## config.mk

```make
export PLATFORM = ihp-sg13g2
export DESIGN_NAME = apb_master_bridge
export DESIGN_NICKNAME = d
export VERILOG_FILES = /design/src/rtl/apb_master_bridge.sv
export SDC_FILE = /design/constraint.sdc
export NUM_CORES = 1
export LEC_CHECK = 0
export ABC_AREA = 1
export BUFFER_PORTS_ARGS = -buffer_cell sg13g2_buf_4
export CORE_ASPECT_RATIO = 1.75
export CORE_MARGIN = 20
export CORE_UTILIZATION = 30
export DETAILED_ROUTE_END_ITERATION = 7
export MAX_ROUTING_LAYER = Metal4
export PLACE_DENSITY = 0.65
export SLEW_MARGIN = 20
export SYNTH_ARGS = -nofsm -noshare
export SYNTH_HDL_FRONTEND = slang
export SYNTH_SLANG_ARGS = --single-unit
```

## constraint.sdc

```tcl
create_clock -name clk -period 1.1 [get_ports clk]
set_clock_uncertainty 0.2 [all_clocks]
set_input_delay 0.055 -clock clk [delete_from_list [all_inputs] [get_ports clk]]
set_output_delay 0.055 -clock clk [all_outputs]
set_load 0.01 [all_outputs]
```

## src/rtl/apb_master_bridge.sv

```systemverilog
// Per-core APB master front end: turns a single-outstanding req/ack load/store into a SETUP/ACCESS APB transfer.
// Optional ACCESS-phase timeout abort is enabled by defining APB_MASTER_TIMEOUT_EN.
module apb_master_bridge #(
    parameter int BUS_WIDTH = 16,
    parameter int TIMEOUT   = 255
) (
    input  logic                 clk,
    input  logic                 reset,
    input  logic                 req,
    input  logic                 we,
    input  logic [BUS_WIDTH-1:0] addr,
    input  logic [BUS_WIDTH-1:0] wdata,
    output logic [BUS_WIDTH-1:0] rdata,
    output logic                 ack,
    output logic                 err,
    output logic                 busy,
    output logic [BUS_WIDTH-1:0] M_PADDR,
    output logic                 M_PWRITE,
    output logic                 M_PSELx,
    output logic                 M_PENABLE,
    output logic [BUS_WIDTH-1:0] M_PWDATA,
    input  logic [BUS_WIDTH-1:0] M_PRDATA,
    input  logic                 M_PREADY
);

    typedef enum logic [1:0] {
        IDLE   = 2'd0,
        SETUP  = 2'd1,
        ACCESS = 2'd2,
        DONE   = 2'd3
    } state_t;

    state_t                 state_r;
    state_t                 state_nxt_s;
    logic [BUS_WIDTH-1:0]   paddr_r;
    logic [BUS_WIDTH-1:0]   pwdata_r;
    logic [BUS_WIDTH-1:0]   rdata_r;
    logic                   pwrite_r;
    logic                   psel_r;
    logic                   penable_r;
    logic                   ack_r;
    logic                   err_r;
    logic                   busy_r;
    logic                   accept_s;
    logic                   expire_s;

    // ack is only ever high in DONE, but the guard keeps a held req from re-triggering.
    assign accept_s = (state_r == IDLE) && req && !ack_r;

`ifdef APB_MASTER_TIMEOUT_EN
    localparam int CNT_W = ($clog2(TIMEOUT + 1) > 8) ? $clog2(TIMEOUT + 1) : 8;

    logic [CNT_W-1:0] wait_cnt_r;

    // Expiry is the TIMEOUT-th ACCESS cycle without PREADY; PREADY in that cycle still wins.
    assign expire_s = (state_r == ACCESS) && !M_PREADY &&
                      (wait_cnt_r == CNT_W'(TIMEOUT - 1));

    // Wait counter: cleared on entry to ACCESS, counts stalled ACCESS cycles.
    always_ff @(posedge clk or negedge reset) begin
        if (!reset) begin
            wait_cnt_r <= {CNT_W{1'b0}};
        end else if ((state_r != ACCESS) && (state_nxt_s == ACCESS)) begin
            wait_cnt_r <= {CNT_W{1'b0}};
        end else if ((state_r == ACCESS) && !M_PREADY) begin
            wait_cnt_r <= wait_cnt_r + {{(CNT_W-1){1'b0}}, 1'b1};
        end else begin
            wait_cnt_r <= wait_cnt_r;
        end
    end
`else
    assign expire_s = 1'b0;
`endif

    // Next-state logic for the transfer sequencer.
    always_comb begin
        state_nxt_s = state_r;
        case (state_r)
            IDLE: begin
                if (accept_s) begin
                    state_nxt_s = SETUP;
                end else begin
                    state_nxt_s = IDLE;
                end
            end
            SETUP: begin
                state_nxt_s = ACCESS;
            end
            ACCESS: begin
                if (M_PREADY || expire_s) begin
                    state_nxt_s = DONE;
                end else begin
                    state_nxt_s = ACCESS;
                end
            end
            DONE: begin
                state_nxt_s = IDLE;
            end
            default: begin
                state_nxt_s = IDLE;
            end
        endcase
    end

    // State and registered bus/core outputs, decoded one cycle ahead from the next state.
    always_ff @(posedge clk or negedge reset) begin
        if (!reset) begin
            state_r   <= IDLE;
            psel_r    <= 1'b0;
            penable_r <= 1'b0;
            busy_r    <= 1'b0;
            ack_r     <= 1'b0;
            err_r     <= 1'b0;
            pwrite_r  <= 1'b0;
            paddr_r   <= {BUS_WIDTH{1'b0}};
            pwdata_r  <= {BUS_WIDTH{1'b0}};
            rdata_r   <= {BUS_WIDTH{1'b0}};
        end else begin
            state_r   <= state_nxt_s;
            psel_r    <= (state_nxt_s == SETUP) || (state_nxt_s == ACCESS);
            penable_r <= (state_nxt_s == ACCESS);
            busy_r    <= (state_nxt_s == SETUP) || (state_nxt_s == ACCESS);
            ack_r     <= (state_nxt_s == DONE);
            if (accept_s) begin
                paddr_r  <= addr;
                pwdata_r <= wdata;
                pwrite_r <= we;
                err_r    <= 1'b0;
            end
            // Stores leave rdata untouched; a timeout forces it to zero.
            if ((state_r == ACCESS) && M_PREADY) begin
                if (!pwrite_r) begin
                    rdata_r <= M_PRDATA;
                end
            end else if (expire_s) begin
                rdata_r <= {BUS_WIDTH{1'b0}};
                err_r   <= 1'b1;
            end
        end
    end

    assign M_PADDR   = paddr_r;
    assign M_PWDATA  = pwdata_r;
    assign M_PWRITE  = pwrite_r;
    assign M_PSELx   = psel_r;
    assign M_PENABLE = penable_r;
    assign rdata     = rdata_r;
    assign ack       = ack_r;
    assign err       = err_r;
    assign busy      = busy_r;

endmodule

```

After elaboration in Yosys (flattened, before gate mapping)
Index checks and enable logic that the tools add are counted.
Widths: inputs -> output; s select.
{"block": "word_totals", "wordCells": 27, "out_inout_bits": 54, "register_bits": 54}
{"block": "classes", "reduce_logical": 7, "eq_ne": 6, "n_mux": 5, "bitwise": 1}
{"operator": "$mux 16", "n": 2}
{"operator": "$eq 2x2->1 const B", "n": 4}
{"operator": "$pmux 2 s4", "n": 1}
{"operator": "$eq 2x1->1 const B", "n": 2}
{"operator": "$logic_and 1x1->1", "n": 3}
{"operator": "$logic_not 2->1", "n": 1}
{"operator": "$mux 1", "n": 2}
{"operator": "$reduce_and 2->1", "n": 1}
{"operator": "$logic_not 1->1", "n": 1}
{"operator": "$logic_or 1x1->1", "n": 1}
{"operator": "$not 1->1", "n": 1}

Longest topological paths before layout
Gate-level depths: netlist of the first run.
{"block": "depth", "ltp_word": 7, "ltp_mapped": 7}

Worst setup path before layout of the first run
OpenSTA, ideal clock, no wires.
{"block": "synth_timing", "kind": "register -> register", "start": "register state_r[1]", "end": "register rdata_r[10] (netlist: rdata[10])", "synth_period_minus_slack_ps": 997, "path_stages_with_launch": 8, "setup_slack_ps": 103, "path_buffers": 2, "arrival_time_ps": 678, "required_time_ps": 781, "path_cell_list": "dfrbpq_1 inv_1 nor2_2 nand3_1 buf_4 buf_8 nand2_1 nand2_1"}
{"block": "synth_between", "elab_chain_cells": 3}
{"element": "start: declaration", "line_no": "33", "rtl": "state_t state_r;"}
{"element": "start signal: assignment", "line_no": "119", "rtl": "state_r <= state_nxt_s;"}
{"element": "$eq 2x2->1", "line_no": "131", "rtl": "if ((state_r == ACCESS) && M_PREADY) begin"}
{"element": "$logic_and 1x1->1", "line_no": "131"}
{"element": "$reduce_and 2->1 (no source line)"}
{"element": "end signal: assignment", "line_no": "117", "rtl": "rdata_r <= {BUS_WIDTH{1'b0}};"}
{"element": "end signal: assignment", "line_no": "136", "rtl": "rdata_r <= {BUS_WIDTH{1'b0}};"}
{"element": "end: declaration", "line_no": "37", "rtl": "logic [BUS_WIDTH-1:0] rdata_r;"}
Every way passes these cells.
A chain may end at the register's enable or synchronous reset.

Final worst setup path of the first run
{"block": "layout_timing", "start": "input port M_PREADY", "end": "register rdata_r[8] (netlist: rdata[8])"}
{"block": "layout_between", "elab_chain_cells": 2}
{"element": "start: declaration", "line_no": "23", "rtl": "input logic M_PREADY"}
{"element": "$logic_and 1x1->1", "line_no": "131"}
{"element": "$reduce_and 2->1 (no source line)"}
Every way passes these cells.

==> run summary, run 1 <==
Peak supply drop = 6.31 mV
Synth cell count leaders = 66 x nand2_1, 54 x dfrbpq_1, 37 x inv_1
Chip width = 128 um
# rows = 39
Internal power = 5.93 mW
GRT Total Usage = 8.19%
Largest net degree at the start of global routing = 9
Period utilization = 95.2%
Status = finished, final reports clean
Synthesized area per cell = 17.5 um^2
Area of the multi-input gates = 1040 um^2
Setup CP Type = in -> reg
Sequential Power Share = 54.3%
Area Growth Syn to Fin = 69.5%
Global-route wire length before repair = 15400 um
H-tree depth = 3
DRT antenna net count = 0
Final setup vio count = 0
Fillers = 687
Setup WS post-layout = 52.9 ps
Simple logic cell fraction of the synthesized area = 17.7%
WL/cell = 24.6 um
CP Max Fanout = 7
Max Slew Vio Count = 0
Initial core utilization = 31.3%
Hold Crit Class = reg -> reg
Num tapcells = 0
Leakage = 446 nW
Gpl congestion = 0.673
Net count, final = 472
Clk slew on worst S/H paths = 30 ps
Vias in the first global route = 2215
Die ar. = 24700 um^2
Yosys warns = 1
Cell area power density = 1140 nW/um^2
GR Overflow Total = 0
Die Ht = 193 um
Vias post-DR = 2136
Final Hold Viols = 0
Register area = 2650 um^2
CTS Root Cell = buf_8
Synth Net Count = 284
Share of cells above drive strength 1 = 32.7%
Critical Path Source Type = input pin
Detailed Route WL = 10300 um
Peak Freq = 955 MHz
Compound-Gate Fraction of Synth Area = 7.64%
Number of DRC markers in iteration 0 = 112
Core area = 12900 um^2
Cell with the most instances after synthesis = nand2_1
Remaining DRCs = 0
Unique cell type count in the Yosys netlist = 16
Post-synthesis mux area share = 0%
Wire length on Metal2 = 6090 um
CTS Sinks = 54
# diodes = 0
Synth area leaders = dfrbpq_1 66%, nand2_1 12%, o21ai_1 7.4%, inv_1 5.0%, nand4_1 4.3%
Num CTS Buffers = 9
Comb power frac = 32.1%
Area share of the largest cell type after synthesis = 65.5%
Worst-Margin Slew = 217 ps
Worst-Skew Late Latency = 180 ps
Yosys reg bits = 54
Metal4 wire len = 228 um
Slew Limit Headroom = 91.4%
Sw frac = 23.9%
CP endpoint kind = register
Max Buffers Root-to-Sink = 2
Minimum clock period = 1050 ps
WP data arrival = 900 ps
Largest family of logic cells by synthesized area = simple AND/OR/NAND/NOR gates
Io pins = 107
CTS tree = built
Pre-antenna DRT Iters = 4
DP Worst Slack = 6.58 ps
Cells after Synth = 231
Metal3 Wirelength = 3990 um
Req. time, crit path = 960 ps
Clock network fraction of design power = 13.6%
Top FF cell, synth = dfrbpq_1
Post-synthesis xor/xnor area fraction = 0.360%
Hpwl dp = 7880 um
Final hold slack = 88.3 ps
Sequential element share of the synthesized area = 65.5%
Vias per cell = 5.10
Max cap viols = 0
Initial antenna violation count = 0
Mapped Area = 4040 um^2
Area leader, netlist = dfrbpq_1
Switching component of the power = 1.86 mW
Number of max-fanout violations in the final report = 0
Port Buffers = 105
==> final timing paths <==
| check | startpoint | endpoint | slack, ps | cells past startpoint |
|---|---|---|---|---|
| setup / recovery | M_PREADY | rdata[8]$_DFFE_PN0P_ | 50 | 6 |
| hold reg to reg | M_PADDR[8]$_DFFE_PN0P_ | M_PADDR[8]$_DFFE_PN0P_ | 90 | 2 |
| min in group asynchronous | reset | rdata[0]$_DFFE_PN0P_ | 330 | 3 |
| max in group asynchronous | reset | M_PADDR[1]$_DFFE_PN0P_ | 100 | 4 |
| hold / removal | M_PADDR[8]$_DFFE_PN0P_ | M_PADDR[8]$_DFFE_PN0P_ | 90 | 2 |
| setup reg to reg | state_r[1]$_DFF_PN0_ | M_PWDATA[10]$_DFFE_PN0P_ | 60 | 6 |
==> cell type report <==
cell class | instances | area share [%]
Timing Repair Buffer | 192 | 39.8
Clock inverter | 2 | 0.159
Multi-Input combinational cell | 124 | 15.2
Sequential cell | 54 | 38.7
Inverter | 37 | 2.94
Tie cell | 1 | 0.106
Clock buffer | 9 | 3.10
==> metrics by stage <==
stage,setup TNS (ps),utilization (%),area [um^2],std cells,total power [mW]
final,0,53.1,6840,419,7.80
after global routing,-0.636,53.1,6840,419,8.22
after CTS,0,52.7,6790,416,7.82
after detailed placement,0,44.5,5740,354,6.63
after global placement,0,44.5,5740,354,6.57
after floorplan,0,-,4040,231,5.08
==> sequential cells by signal, indices dropped and copies added (netlist names) <==
signal / count
M_PWRITE: 1
ack: 1
rdata: 16
busy: 1
state_r: 2
M_PWDATA: 16
M_PADDR: 16
M_PENABLE: 1
==> per-layer routing <==
layer	GRT usage (%)	share of wire, %	vias up
Metal5	-	0	-
Metal4	0	2.2	0
Metal3	7.77	39	44
Metal2	16.9	59	949
Metal1	-	-	1143
==> cells by family after synthesis <==
| family | after synthesis |
|---|---|
| AOI/OAI and AO/OA | 34 |
| xor gates and xnor gates | 1 |
| buffers and inverters | 52 |
| DFF | 54 |
| other | 1 |
| and+or+nand+nor | 89 |
==> worst max-delay path: stages <==
cell	delay, ps
dlygate4sd3_1	350
buf_4	110
nand3_1	150
buf_2	150
nand2_1	50
nand2_1	50
==> power groups by stage <==
stage	registers [mW]	clock network (mW)	logic (mW)
after floorplan	4.34	0	0.736
after global placement	4.24	0	2.33
after detailed placement	4.26	0	2.37
after CTS	4.24	1.09	2.49
after global routing	4.32	1.15	2.76
final	4.23	1.06	2.50
==> timing repair <==
item | in CTS | in global routing
gates resized for setup | 0 | 5
endpoints found under the hold margin | 59 | 0
endpoints found under the setup margin | 0 | 42
hold buffers | 51 | 0
setup buffers | 0 | 3
==> layout by cell type (no fill, tap or decap), drive strengths merged <==
master and n:
dlygate4sd3 51, buf 150, dfrbpq 54, nand4 16, xnor2 1, a21oi 1, nor2 5, nand2 67
inv 39, tielo 1, o21ai 33, nand3 1
Note: power is estimated with default switching activity, not from simulation.
==> run 2, diff against run 1 <==
- CELL_PAD_IN_SITES_DETAIL_PLACEMENT: not set -> 0
- CELL_PAD_IN_SITES_GLOBAL_PLACEMENT: not set -> 1
- PLACE_DENSITY: 0.65 -> 0.79
==> run summary, run 2 (synthesis results as in run 1) <==
Hold Crit Class = in -> reg
Die ar. = 24700 um^2
CP Max Fanout = 8
WL/cell = 24.6 um
Minimum clock period = 1050 ps
Slew Limit Headroom = 91.3%
Register area = 2650 um^2
Commonest non-fill, non-tap cells in the layout = 110 x buf_4, 66 x nand2_1, 54 x dfrbpq_1, 51 x dlygate4sd3_1, 39 x inv_1
Vias in the first global route = 2241
Max Slew Vio Count = 0
Final Hold Viols = 0
Gpl congestion = 0.694
Design Area, Final = 6810 um^2
RSZ-0062 raised after global routing = no
Io pins = 107
Max cap viols = 0
Pre-antenna DRT Iters = 4
Num tapcells = 0
H-tree depth = 3
Critical path cell sequence = dlygate4sd3_1 -> buf_4 -> nand3_1 -> buf_2 -> nand2_1 -> nand2_1
Core area = 12900 um^2
Worst-Skew Late Latency = 180 ps
Num CTS Buffers = 9
Die Ht = 193 um
Vias post-DR = 2100
Initial core utilization = 31.3%
Initial antenna violation count = 0
Clk slew on worst S/H paths = 30 ps
Req. time, crit path = 960 ps
Leakage = 446 nW
Hpwl dp = 7880 um
Commonest non-fill, non-tap cell in the layout = buf_4
Net count, final = 470
Area Growth Syn to Fin = 68.7%
Crit-path leading delay family = buffers and inverters
Setup CP Type = in -> reg
Cell mode on critical path = nand2_1
Status = finished, final reports clean
Detailed Route WL = 10300 um
Number of DRC markers in iteration 0 = 95
Max Buffers Root-to-Sink = 2
Largest net degree at the start of global routing = 9
Global-route wire length before repair = 15500 um
Critical Path Source Type = input pin
Period utilization = 95.7%
Number of max-fanout violations in the final report = 0
WP buf/inv = 3
CTS Root Cell = buf_8
Final core utilization = 52.9%
# diodes = 0
Inst Count DP = 355
Cell area power density = 1140 nW/um^2
GR Overflow Total = 0
Fillers = 701
GRT Total Usage = 8.20%
CTS tree = built
Final TNS setup = 0 ps
WP data arrival = 910 ps
Placed inst area = 5730 um^2
Crit-path max cell delay = 380 ps
Worst-Margin Slew = 219 ps
Vias per cell = 5.04
Area of the multi-input gates = 1040 um^2
Final setup vio count = 0
DRT antenna net count = 0
Tot Pwr = 7.79 mW
Remaining DRCs = 0
CP max-delay cell = dlygate4sd3_1
CTS Sinks = 54
CP endpoint kind = register
Share of cells above drive strength 1 = 32.6%
Chip width = 128 um
Peak supply drop = 14.1 mV
Port Buffers = 105
Peak Freq = 950 MHz
# rows = 39
Post-route non-filler standard cell count = 417
[run 2: final cells by class]
| cell class | count | area share [%] |
|---|---|---|
| repair buffers | 190 | 39.6 |
| clock inverters | 2 | 0.160 |
| tie cells | 1 | 0.107 |
| inverters | 37 | 2.96 |
| clock buffers | 9 | 3.12 |
| flip-flops and latches | 54 | 38.8 |
| multi-input cells | 124 | 15.2 |
[run 2: path summary, 6_finish.rpt]
| path | slack, ps | cells after the start | endpoint | start |
|---|---|---|---|---|
| setup / recovery | 50 | 6 | rdata[13]$_DFFE_PN0P_ | M_PREADY |
| hold / removal | 30 | 6 | M_PADDR[13]$_DFFE_PN0P_ | req |
| setup reg to reg | 80 | 5 | M_PWDATA[5]$_DFFE_PN0P_ | state_r[1]$_DFF_PN0_ |
| hold reg to reg | 90 | 2 | M_PWDATA[0]$_DFFE_PN0P_ | M_PWDATA[0]$_DFFE_PN0P_ |
| max in group asynchronous | 110 | 4 | M_PADDR[10]$_DFFE_PN0P_ | reset |
| min in group asynchronous | 270 | 2 | rdata[5]$_DFFE_PN0P_ | reset |
[run 2: through the flow]
stage	setup WS, ps	hold slack (ps)
floorplan	103	-48.0
global placement	63.8	28.9
detailed placement	51.8	32.8
CTS	35.9	15.7
global route	2.14	28.3
finish	47.4	25.4
[run 2: power by group]
group	total (mW)	internal, mW	switching [mW]
logic	2.49	1.39	1.10
registers	4.23	3.90	0.324
clock network	1.07	0.607	0.461
total	7.79	5.90	1.89
[run 2: timing repair]
item                                    4_1_cts  5_1_grt
gates resized for setup                       0       11
endpoints found under the setup margin        0       30
endpoints found under the hold margin        55        0
hold buffers                                 51        0
setup buffers                                 0        0
[run 2: worst reg2reg max path, delay by kind of cell, from the launching register on]
kind            cells  stage delay [ps]
simple gates        2              180
buf+inv             2              220
compound gates      1               90
flops               1              190
[run 2: layer usage]
layer / up-vias / GRT usage, % / routed length (um)
Metal4: 0 / 0 / 105
Metal5: - / - / 0
Metal3: 24 / 7.74 / 3980
Metal1: 1140 / - / -
Metal2: 936 / 17.0 / 6190
==> run 3, diff against run 2 <==
- CORE_UTILIZATION: 30 -> 33
- PLACE_DENSITY: 0.79 -> 0.85
==> run summary, run 3 (synthesis results as in run 1) <==
Status = finished, final reports clean
Initial core utilization = 34.8%
H-tree depth = 3
Vias per cell = 4.92
CTS Root Cell = buf_8
Share of cells above drive strength 1 = 32.7%
Final setup vio count = 0
Sequential Power Share = 54.2%
Hold Startpoint = req
Cell area power density = 1140 nW/um^2
Peak Freq = 963 MHz
Commonest non-fill, non-tap cells in the layout = 109 x buf_4, 66 x nand2_1, 53 x dfrbpq_1, 51 x dlygate4sd3_1, 39 x inv_1
Crit-path max cell delay = 190 ps
Final Hold Viols = 0
Detailed Route WL = 10200 um
Net count, final = 469
Largest net degree at the start of global routing = 9
Clk slew on worst S/H paths = 30 ps
Area of the multi-input gates = 1040 um^2
Vias post-DR = 2047
Register area = 2650 um^2
Hpwl dp = 7810 um
Switching component of the power = 1.85 mW
Leakage = 366 nW
Minimum clock period = 1040 ps
Worst-Skew Late Latency = 180 ps
Final TNS setup = 0 ps
Inst Count DP = 353
Critical Path Source Type = register
Core area = 11600 um^2
Chip width = 124 um
Port Buffers = 105
Clock network fraction of design power = 13.4%
Commonest non-fill, non-tap cell in the layout = buf_4
CP endpoint kind = register
Global-route wire length before repair = 15300 um
DP Worst Slack = 41.9 ps
Peak supply drop = 7.85 mV
Area Growth Syn to Fin = 69.1%
WL/cell = 24.4 um
Max Buffers Root-to-Sink = 2
RSZ-0062 raised after global routing = yes
Sw frac = 23.8%
Die Ht = 186 um
Number of max-fanout violations in the final report = 0
Die ar. = 23000 um^2
Max cap viols = 0
Worst hold stages = 6
Max Slew Vio Count = 0
Slew Limit Headroom = 93.7%
Initial antenna violation count = 0
DRT antenna net count = 0
Post-route non-filler standard cell count = 416
# rows = 37
Beginning of the critical path = state_r[1]$_DFF_PN0_
CP max-delay cell = dfrbpq_2
CP Max Fanout = 6
GR Overflow Total = 0
Worst r2r src = state_r[1]$_DFF_PN0_
Comb power frac = 32.4%
Critical path cell sequence = inv_1 -> nor2_2 -> buf_8 -> buf_2 -> nand4_1 -> nand2_1
Setup WS post-layout = 62.1 ps
Number of DRC markers in iteration 0 = 98
Pre-antenna DRT Iters = 4
WP data arrival = 890 ps
Period utilization = 94.4%
# diodes = 0
CTS tree = built
Setup CP Type = reg -> reg
Num tapcells = 0
Req. time, crit path = 950 ps
CTS Sinks = 54
GRT Total Usage = 8.78%
Worst-Margin Slew = 158 ps
Gpl congestion = 0.699
Internal power = 5.93 mW
Num CTS Buffers = 9
Io pins = 107
Final core utilization = 58.8%
Worst R2R Path Depth = 6
Fillers = 605
Vias in the first global route = 2175
Remaining DRCs = 0
Hold Crit Class = in -> reg
## run 3: cell types whose count changed in the layout (fill, tap and decap cells not counted), sizes merged
cell  delta
buf      -1
## run 3: final cells by class
| class | count | share of cell area [%] |
|---|---|---|
| tie | 1 | 0.106 |
| clock buffer | 9 | 3.11 |
| inverter | 37 | 2.95 |
| multi-input combinational | 124 | 15.2 |
| sequential | 54 | 38.8 |
| clock inverter | 2 | 0.159 |
| timing repair buffer | 189 | 39.7 |
## run 3: final timing paths
kind	to	slack (ps)
max	rdata[3]$_DFFE_PN0P_	60
min	M_PWDATA[10]$_DFFE_PN0P_	30
max reg2reg	rdata[3]$_DFFE_PN0P_	60
min reg2reg	rdata[15]$_DFFE_PN0P_	90
min in group asynchronous	rdata[13]$_DFFE_PN0P_	270
max in group asynchronous	rdata[4]$_DFFE_PN0P_	120
## run 3: stage by stage
step / cell area [um^2] / hold WS [ps] / power, mW
after floorplan: 4040 / -48.0 / 5.08
after CTS: 6790 / 27.9 / 7.79
after global routing: 6830 / 56.2 / 8.19
after detailed placement: 5730 / 29.5 / 6.60
after global placement: 5730 / 29.2 / 6.54
final: 6830 / 29.2 / 7.78
## run 3: what timing repair did
item,in CTS,in global routing
endpoints found under the hold margin,64,0
resized for setup,0,7
hold buffers,51,0
setup endpoints to repair,0,18
setup buffers,0,1
## run 3: power groups by stage
stage / clock network [mW] / registers, mW / logic, mW
global placement: 0 / 4.22 / 2.32
detailed placement: 0 / 4.24 / 2.37
floorplan: 0 / 4.34 / 0.736
finish: 1.04 / 4.22 / 2.52
CTS: 1.08 / 4.22 / 2.49
global route: 1.14 / 4.30 / 2.76
## run 3: per-layer routing
layer / wire [um] / vias up / GRT usage [%]
Metal2: 6330 / 886 / 18.8
Metal5: 0 / - / -
Metal4: 160 / 0 / 0
Metal1: - / 1140 / -
Metal3: 3670 / 21 / 7.92
## run 3: critical path, delay by kind of cell, from the launching register on
kind	cells	cell delay [ps]
DFF	1	190
and+or+nand+nor	3	300
buffers and inverters	3	220
